<file path="src/rtl/shift_add_mult_8x8_pkg.sv">
// Shared arithmetic definitions for the shift-add multiplier and its adder.
//   state_t   : multiplier FSM state encoding (IDLE/RUN/DONE)
//   STEPS     : number of shift-add steps per multiply (one per multiplier bit)
//   CNT_W     : width of the step counter
//   CLA_W     : carry-lookahead adder width
//   CLA_GRP   : bits per lookahead group
package shift_add_mult_8x8_pkg;

  typedef enum logic [1:0] {
    IDLE = 2'd0,
    RUN  = 2'd1,
    DONE = 2'd2
  } state_t;

  localparam int unsigned STEPS   = 8;
  localparam int unsigned CNT_W   = 3;
  localparam int unsigned CLA_W   = 16;
  localparam int unsigned CLA_GRP = 4;

endpackage

</file>
<file path="src/rtl/shift_add_mult_8x8_cla.sv">
// 16-bit carry-lookahead adder built from four 4-bit lookahead groups.
// Group generate/propagate terms feed the inter-group carry chain.
// Ports:
//   a, b : 16-bit addends
//   cin  : carry in
//   sum  : 16-bit sum
//   cout : carry out of bit 15
module cla_16_bit
  import shift_add_mult_8x8_pkg::*;
(
  input  logic [CLA_W-1:0] a,
  input  logic [CLA_W-1:0] b,
  input  logic             cin,
  output logic [CLA_W-1:0] sum,
  output logic             cout
);

  localparam int unsigned NGRP = CLA_W / CLA_GRP;

  logic [CLA_W-1:0] w_g;
  logic [CLA_W-1:0] w_p;
  logic [CLA_W:0]   w_c;
  logic [NGRP-1:0]  w_gg;
  logic [NGRP-1:0]  w_gp;

  assign w_g = a & b;
  assign w_p = a ^ b;

  // Group G/P: a group generates if any bit generates and every bit above it propagates.
  always_comb begin
    w_gg = '0;
    w_gp = '0;
    for (int unsigned gi = 0; gi < NGRP; gi++) begin
      w_gp[gi] = &w_p[gi*CLA_GRP +: CLA_GRP];
      w_gg[gi] = w_g[gi*CLA_GRP + 3]
               | (w_p[gi*CLA_GRP + 3] & w_g[gi*CLA_GRP + 2])
               | (w_p[gi*CLA_GRP + 3] & w_p[gi*CLA_GRP + 2] & w_g[gi*CLA_GRP + 1])
               | (w_p[gi*CLA_GRP + 3] & w_p[gi*CLA_GRP + 2] & w_p[gi*CLA_GRP + 1]
                  & w_g[gi*CLA_GRP]);
    end
  end

  // Group-boundary carries come from lookahead; carries inside a group are
  // expanded from that group's incoming carry.
  always_comb begin
    w_c    = '0;
    w_c[0] = cin;
    for (int unsigned gi = 0; gi < NGRP; gi++) begin
      for (int unsigned bi = 0; bi < CLA_GRP - 1; bi++) begin
        w_c[gi*CLA_GRP + bi + 1] = w_g[gi*CLA_GRP + bi]
                                 | (w_p[gi*CLA_GRP + bi] & w_c[gi*CLA_GRP + bi]);
      end
      w_c[(gi+1)*CLA_GRP] = w_gg[gi] | (w_gp[gi] & w_c[gi*CLA_GRP]);
    end
  end

  assign sum  = w_p ^ w_c[CLA_W-1:0];
  assign cout = w_c[CLA_W];

endmodule

</file>
<file path="src/rtl/shift_add_mult_8x8.sv">
// Sequential 8x8 unsigned shift-and-add multiplier, fixed 8-step latency.
// Ports:
//   clk     : clock, rising edge
//   rst_n   : asynchronous active-low reset
//   start   : begin a multiply (accepted in IDLE or DONE, ignored in RUN)
//   a, b    : unsigned multiplicand / multiplier, captured on accept
//   product : registered 16-bit result, held until the next result
//   busy    : high while the multiply runs
//   done    : one-cycle pulse when product is freshly written
module shift_add_mult_8x8
  import shift_add_mult_8x8_pkg::*;
(
  input  logic        clk,
  input  logic        rst_n,
  input  logic        start,
  input  logic [7:0]  a,
  input  logic [7:0]  b,
  output logic [15:0] product,
  output logic        busy,
  output logic        done
);

  localparam logic [CNT_W-1:0] LAST_STEP = CNT_W'(STEPS - 1);

  state_t           r_state;
  logic [15:0]      r_mcand;
  logic [7:0]       r_mplier;
  logic [15:0]      r_acc;
  logic [CNT_W-1:0] r_count;
  logic [15:0]      r_product;
  logic             r_busy;
  logic             r_done;

  logic [15:0]      w_sum;
  logic             w_cout_unused;
  logic [15:0]      w_acc_next;

  // Product never exceeds 255*255, so the adder carry-out is always zero.
  cla_16_bit u_cla (
    .a    (r_acc),
    .b    (r_mcand),
    .cin  (1'b0),
    .sum  (w_sum),
    .cout (w_cout_unused)
  );

  assign w_acc_next = r_mplier[0] ? w_sum : r_acc;

  always_ff @(posedge clk or negedge rst_n) begin
    if (!rst_n) begin
      r_state   <= IDLE;
      r_mcand   <= '0;
      r_mplier  <= '0;
      r_acc     <= '0;
      r_count   <= '0;
      r_product <= '0;
      r_busy    <= 1'b0;
      r_done    <= 1'b0;
    end else begin
      case (r_state)
        IDLE, DONE: begin
          r_done <= 1'b0;
          if (start) begin
            r_mcand  <= {8'h00, a};
            r_mplier <= b;
            r_acc    <= '0;
            r_count  <= '0;
            r_busy   <= 1'b1;
            r_state  <= RUN;
          end else begin
            r_busy  <= 1'b0;
            r_state <= IDLE;
          end
        end
        RUN: begin
          r_acc    <= w_acc_next;
          r_mcand  <= {r_mcand[14:0], 1'b0};
          r_mplier <= {1'b0, r_mplier[7:1]};
          r_count  <= r_count + 1'b1;
          // Final step publishes the updated accumulator directly.
          if (r_count == LAST_STEP) begin
            r_product <= w_acc_next;
            r_busy    <= 1'b0;
            r_done    <= 1'b1;
            r_state   <= DONE;
          end
        end
        default: begin
          r_busy  <= 1'b0;
          r_done  <= 1'b0;
          r_state <= IDLE;
        end
      endcase
    end
  end

  assign product = r_product;
  assign busy    = r_busy;
  assign done    = r_done;

endmodule

</file>
<file path="config.mk">
export PLATFORM = asap7
export DESIGN_NAME = shift_add_mult_8x8
export DESIGN_NICKNAME = d
export VERILOG_FILES = /design/src/rtl/shift_add_mult_8x8_pkg.sv /design/src/rtl/shift_add_mult_8x8_cla.sv /design/src/rtl/shift_add_mult_8x8.sv
export SDC_FILE = /design/constraint.sdc
export NUM_CORES = 1
export LEC_CHECK = 0
export BUFFER_PORTS_ARGS = -buffer_cell BUFx4_ASAP7_75t_R
export CORE_ASPECT_RATIO = 0.7
export CORE_UTILIZATION = 35
export CORNER = TC
export CTS_CLUSTER_SIZE = 30
export DETAILED_ROUTE_END_ITERATION = 10
export GPL_TIMING_DRIVEN = 0
export MAX_ROUTING_LAYER = M5
export SETUP_SLACK_MARGIN = 2.0
export SYNTH_ARGS = -nofsm -noshare
export SYNTH_HDL_FRONTEND = slang
export SYNTH_HIERARCHICAL = 1
export SYNTH_MINIMUM_KEEP_SIZE = 0
export SYNTH_SLANG_ARGS = --single-unit
</file>
<file path="constraint.sdc">
# times in ps, capacitances in fF
create_clock -name clk -period 555 [get_ports clk]
set_input_delay 83.25 -clock clk [delete_from_list [all_inputs] [get_ports clk]]
set_output_delay 83.25 -clock clk [all_outputs]
set_load 1 [all_outputs]
</file>
==> results list, run 1 <==
- The synthesized netlist occupies a cell area of 56.5 um2.
- After the first detailed-routing iteration, the DRC count stood at approximately 120.
* Launching instance or port of the critical path: r_acc[0]
* Worst supply voltage drop on vdd: roughly 2.8 mV
- Number of buffers added by the clock tree synthesis step: 9
- Unrepaired setup endpoints after global routing: false
- Setup violations remaining at the end of the flow were counted as 0.
- Worst min path class: in -> async
- The first global-routing pass estimated roughly 1800 um of wire.
- DIE HEIGHT: 12.6 um
* Max-slew headroom: around two fifths
* Residual DRC: 0
- Data arrival at the endpoint of the critical path: ~520 ps
- The top cell types in the final layout, fill and taps aside, are 77 x INVx1, 61 x DFFASRHQNx1, 61 x TIEHIx1.
- Root Driver: BUFx4
- Max-cap violations in this run came to 0.
* Series of cell instances along the critical path: INVx1 -> FAx1 -> INVx3 -> MAJx2 -> MAJx2 -> MAJx2 -> AO21x1 -> FAx1 -> INVx1 -> FAx1 -> FAx1 -> NOR2x1 -> AO21x1 -> AOI21x1
- In this run the count of I/O pins placed on the die edge is 37.
- For this run the aggregate overflow at the end of global routing stands at 0.
- After clock tree synthesis, the clock-pin slew on the worst setup and hold paths is ~21 ps.
- Wires add up to ~1100 um.
- TritonCTS built the clock tree.
- Min Tclk post-route: ~480 ps
- Worst path required time: between 500 and 600 ps
- For this run, the detailed router's first-pass iteration total came to 4.
- Die Span X: about 17 um
- The clock passes through at most 2 buffers.
- Dividing the detail-routed wire length by the instance count gives ~2 um.
- The count of final max-slew check failures was 0.
* Clock latency on the worst-skew pair: 62 ps
* Count of buffers from port buffering: 35
- Clock skew on the completed layout was measured at 3.48 ps.
- Final Cycle Share: 85.7%
- Path type of the worst setup path: reg -> reg
- DIE AREA: 217 um2
- The post-route netlist has between 30% and 40% of its cells at a drive strength greater than 1.
- Post-detailed-route count of antenna-violating nets: 0
- The run finished with clean final reports.
- The net count of the finished layout is 503.
* Gpl congestion: 0.600
- Total power for the finished layout comes to 872 uW.
- Core area: roughly 160 um2
- The cell count after synthesis came out at ~370.
- Total count of hold-check failures in the final report: 0
- Most common cell on crit path: FAx1
- Filler Cells Inserted: between 700 and 800
- Warning count from the yosys run: 33
- Global routing consumed, over all layers together, under 10% of the routing resources.
- CP endpoint kind: flop
- The worst setup path is launched from a flop.
* Number of H-tree levels: 3
- Entering global routing, the biggest net connects between 60 and 70 pins.
- The area growth from synthesis to layout is 18.2%.
- Summed over all cells, the static leakage comes to around 0.042 uW.
* Reg-to-Reg Start: r_acc[0]
- Routed vias/inst: roughly 6.7
* Half-perimeter wire length after detailed placement: around 840 um
- Layout Utilization: 42.0%
* Detailed-route via count: approximately 3700
* Number of global-route vias before repair: 3565
* Setup_tns: 0 ps
* Total number of placement rows: 39
* Critical path peak fanout: 3
- Power per unit of standard cell area: between 10000 and 15000 mW/mm2
- A synthesized cell averages ~0.15 um2.
- Maximum clock frequency: between 2 and 2.5 GHz
- Maximum cell stage delay along the critical path: about 69 ps
- Leaving out fill and tap cells, the most frequent cell in the layout is INVx1.
- The number of gates resized after CTS was 0.
- The critical path contains buffers and inverters numbering 3 combined.
* Gate family responsible for the most delay along the worst path: adder cells
* Sink Count: 61
- The repair_antennas step left the layout with diodes totalling 0.
- Cell at the slowest stage of the critical path: FAx1
- Post-route standard cell area excluding fillers: ~67 um2
- Initial Util: a little over a third
- For the pin with the worst max-slew slack, the measured transition is ~190 ps.
- Quantity of hold-fixing buffers added after cts: 0
- Once the clock tree was built, the setup fixing pass inserted 0 buffers.
* Instance area after placement: 65.0 um2
## report_power, final
| part | switching [uW] | internal, uW |
|---|---|---|
| registers | 26.9 | 202 |
| clock network | 48.4 | 55.1 |
| logic | 284 | 256 |
| total | 359 | 513 |
## layout make-up
class                           instances  area, um2  share of cell area (%)
Buffer                                 28       2.57                    3.84
Clock buffer                           14       1.65                    2.47
Clock inverter                          2      0.160                   0.240
Inverter                               81       3.62                    5.41
Multi-Input combinational cell        194       27.1                    40.6
Sequential cell                        61       23.1                    34.6
Tap cell                               78       2.27                    3.40
Tie cell                               62       2.71                    4.06
Timing Repair Buffer                   35       3.57                    5.35
## flip-flops by register name, indices dropped and copies added, names as in the netlist
signal	count
r_state	1
product	16
r_acc	16
r_mcand	16
r_mplier	8
r_count	3
done	1
## worst register-to-register path: stages, from the launching register on
cell,delay (ps)
DFFASRHQNx1,62
INVx1,22
FAx1,36
INVx3,16
MAJx2,31
MAJx2,29
MAJx2,34
AO21x1,29
FAx1,22
INVx1,18
FAx1,30
FAx1,69
NOR2x1,18
AO21x1,29
AOI21x1,14
## final timing paths
path                                     to  slack (ps)  depth (start not counted)
worst max-delay path            product[10]          80                         14
worst min-delay path            r_mplier[4]          34                          1
max in group asynchronous        product[1]         460                          1
min in group clk                 r_mcand[0]          52                          2
worst min register to register   product[4]          69                          2
worst max register to register  product[10]          80                         14
## stage by stage
step / cells / hold slack [ps] / setup slack, ps
after floorplan: 426 / 62.1 / 106
after global placement: 539 / 68.0 / 87.1
after detailed placement: 539 / 68.9 / 83.5
after CTS: 555 / 46.1 / 79.6
after global routing: 555 / 42.8 / 64.7
final: 555 / 33.5 / 79.6
## per-layer routing
metal / up-vias / wire length (um) / global-route usage (%)
M6: 0 / 0 / -
M7: - / 0 / -
M3: 171 / 484 / 11.3
M1: 1372 / - / -
M5: 0 / 10 / 1.18
M2: 2154 / 526 / 17.7
M4: 9 / 90 / 2.09
Power figures use the tool's default switching activity.
==> run 2: changes to the inputs <==
Settings changed: SYNTH_HIERARCHICAL 1 to unset, SYNTH_MINIMUM_KEEP_SIZE 0 to unset.
==> results list, run 2 <==
* Leading cell types in the layout, fill and taps excluded: 63 x INVx1, 61 x DFFASRHQNx1, 61 x TIEHIx1
- Cells on worst reg2reg path: 12 (-2)
- The area growth from synthesis to layout is 20.8%.
- The final layout net count came to 467 (-7.2%).
* Global-route total usage across every layer: 8.71% (+0.21 points)
* Most common cell after layout, fill and taps aside: INVx1
- Cell types with the highest counts after synthesis: 63 x INVx1, 61 x DFFASRHQNx1, 34 x AO21x1
- Cell at the slowest stage of the critical path: DFFASRHQNx1
- The transition time at the pin with the least slew margin was 184 ps (-6.26 ps).
* Quantity of hold-fixing buffers added after cts: 0 (unchanged)
- Counting flops with an async set or reset pin after synthesis yields a share of between 90% and 100%.
- Number of global-route vias before repair: 3089 (-13%)
- Clock latency on the worst-skew pair: 63 ps (about the same)
- The total power is 773 uW (-11%).
- The maximum level of the CTS H-tree came to 3 (unchanged).
- Resized Gates After CTS: 0 (unchanged)
- Post-synth cell types: 32
* Residual DRC: 0 (unchanged)
- The die boundary height is 11.9 um (-6.2%).
* Routed wire length: 1010 um (-9.4%)
- The highest achievable clock rate was 2.18 GHz (+3.8%).
* Data arrival at the endpoint of the critical path: 503 ps (-17 ps)
- In this run the clock root is driven by a BUFx4.
- Clock slew at reported path FFs: 20 ps (about the same)
- Kind of launch point of the worst setup path: flop
- The count of final max-slew check failures was 0 (unchanged).
- The count of input and output buffers was 36 (+2.9%).
- Gpl congestion: 0.574 (-4.3%)
* Max-slew headroom: 42.4% (+2.0 points)
- The accumulated negative setup slack came to 0 ps (unchanged).
- Leading cell type by number of instances after synthesis: INVx1
- The number of max-capacitance violations reported was 0 (unchanged).
- Share of cells above drive strength 1: 29.9% (-4.2 points)
- Synthesized area per cell: 0.147 um2 (-4.8%)
- Worst path required time: 600 ps (about the same)
- Detailed-router iteration count before antenna repair: 4 (unchanged)
- By area the synthesized netlist is led by DFFASRHQNx1 48%, AO32x1 7.2%, AO21x1 6.1%.
* Largest net degree at the start of global routing: 62 (unchanged)
* Wire length of the first global-routing pass: 1600 um (-11%)
- Residual overflow from global routing: 0 (unchanged)
- The iteration-0 DRC count of the detailed router is 109 (-6.8%).
* Path type of the worst setup path: reg -> reg
- The most used flip-flop cell after synthesis is DFFASRHQNx1.
- Cell taking the most area after synthesis: DFFASRHQNx1
* I/O pins: 37 (unchanged)
* Mapped Cells: 330 (-9.8%)
* Final-layout worst hold slack: 35.0 ps (+1.53 ps)
- The count of warnings emitted by yosys came to 1 (-97%).
- Detailed-route via count: 3486 (-5.9%)
* Total count of hold-check failures in the final report: 0 (unchanged)
- Top cell type's share of synthesized area: a little under half
- The period utilization is 82.5% (-3.1 points).
- Sink Count: 61 (unchanged)
- Power per unit of standard cell area: 13200 mW/mm2 (+1.0%)
- Half-perimeter wire length after detailed placement: 733 um (-13%)
- CTS tree: built
- Fin Clk Skew: 4.35 ps (+0.869 ps)
* Series of cell instances along the critical path: XNOR2x2 -> OR5x1 -> OA211x2 -> INVx1 -> FAx1 -> INVx1 -> FAx1 -> FAx1 -> XNOR2x2 -> NAND2x1 -> XOR2x2 -> AO21x1
- The number of buffers on the longest clock path was 2 (unchanged).
- The worst-case register-to-register setup slack was 97 ps (+17 ps).
- The setup-violating endpoint count in the final report was 0 (unchanged).
- Number of buffers added by the clock tree synthesis step: 9 (unchanged)
* Post-detailed-route count of antenna-violating nets: 0 (unchanged)
- Min Tclk post-route: 458 ps (-17.4 ps)
- DIE AREA: 191 um2 (-12%)
- The worst register-to-register path ends at product[11].
- Reg-to-Reg Start: r_acc[6]
- Worst supply voltage drop on vdd: 3.15 mV (+14%)
* Most common cell on crit path: FAx1
- Worst min path class: in -> async
- Unrepaired setup endpoints after global routing: false
- Routed vias/inst: 6.80 (+1.8%)
* Core area: 136 um2 (-14%)
* CP endpoint kind: flop
* Mapped Area: 48.5 um2 (-14%)
- The number of rows in the core area is 36 (-7.7%).
- The flow ran to the end, and the final reports show no timing, DRC or antenna violations.
* Sequential-to-total area share from yosys stat: between 40% and 50%
- Leakage power summed over all cells: 0.0380 uW (-10%)
* Post CTS Setup Buffer Count: 0 (unchanged)
* Die Span X: 16.1 um (-6.5%)
* Initial Util: 35.6% (+0.063 points)
* Antenna Cells: 0 (unchanged)
- The largest fanout on the critical path is 6 (+3).
* Average detailed-routed wire length per instance: 1.96 um (-1.9%)
* Maximum cell stage delay along the critical path: 84 ps (+16 ps)
- Flip-flop and latch count after synthesis: between 60 and 70
-- run 2: power by group --
part / internal, uW / switching [uW] / total, uW
Clock: 50.6 / 48.0 / 98.6
Sequential: 201 / 49.7 / 251
Combinational: 213 / 211 / 424
Total: 465 / 308 / 773
-- run 2: worst max-delay path: cells and delay by family (launching register included) --
family                     cells  cell delay, ps
xor gates and xnor gates       3             118
DFF                            1              84
AOI/OAI and AO/OA              2              59
buffers and inverters          2              33
adders and majority gates      3              79
and+or+nand+nor                2              64
-- run 2: worst max-delay path by stage --
stage	from	endpoint	slack, ps	cells after the start
after floorplan	r_acc[6]	product[15]	128	12
after global placement	r_acc[6]	product[15]	105	12
after detailed placement	r_acc[6]	product[15]	103	12
final	r_acc[6]	product[11]	97	12
after global routing	r_acc[6]	r_acc[11]	85	12
after CTS	r_acc[6]	product[15]	98	12
-- run 2: routing by layer --
| layer | GRT usage (%) | vias up | wire [um] |
|---|---|---|---|
| M6 | - | 0 | 0 |
| M7 | - | - | 0 |
| M3 | 11.1 | 238 | 421 |
| M5 | 1.38 | 0 | 18 |
| M1 | - | 1244 | - |
| M2 | 17.8 | 1986 | 456 |
| M4 | 2.62 | 18 | 112 |
-- run 2: through the flow --
| stage | setup WS, ps | util (%) | std cells | instance area, um2 |
|---|---|---|---|---|
| 2_1_floorplan | 128 | - | 390 | 51.2 |
| 3_3_place_gp | 105 | 41.7 | 498 | 56.9 |
| 3_5_place_dp | 103 | 41.7 | 498 | 56.9 |
| 4_1_cts | 98.3 | 43.0 | 513 | 58.6 |
| 5_1_grt | 85.5 | 43.0 | 513 | 58.6 |
| 6_report | 97.0 | 43.0 | 513 | 58.6 |
-- run 2: final cells by class --
type	count	area (um2)
Fill cell	682	77.8
Inverter	65	2.87
Clock inverter	3	0.219
Tie cell	61	2.67
Buffer	20	1.59
Timing Repair Buffer	36	3.67
Tap cell	72	2.10
Sequential cell	61	23.1
Clock buffer	12	1.47
Multi-Input combinational cell	183	20.9
-- run 2: kinds of logic (layout without fill, tap and decap cells) --
logic type,after synthesis,count (layout),share of synthesized area (%)
compound gates,106,106,23.8
buf+inv,85,136,9.19
flops,61,61,47.6
simple gates,49,49,9.04
xor+xnor,16,16,5.32
fa+ha+maj,12,12,4.90
other cells,1,61,0.0901
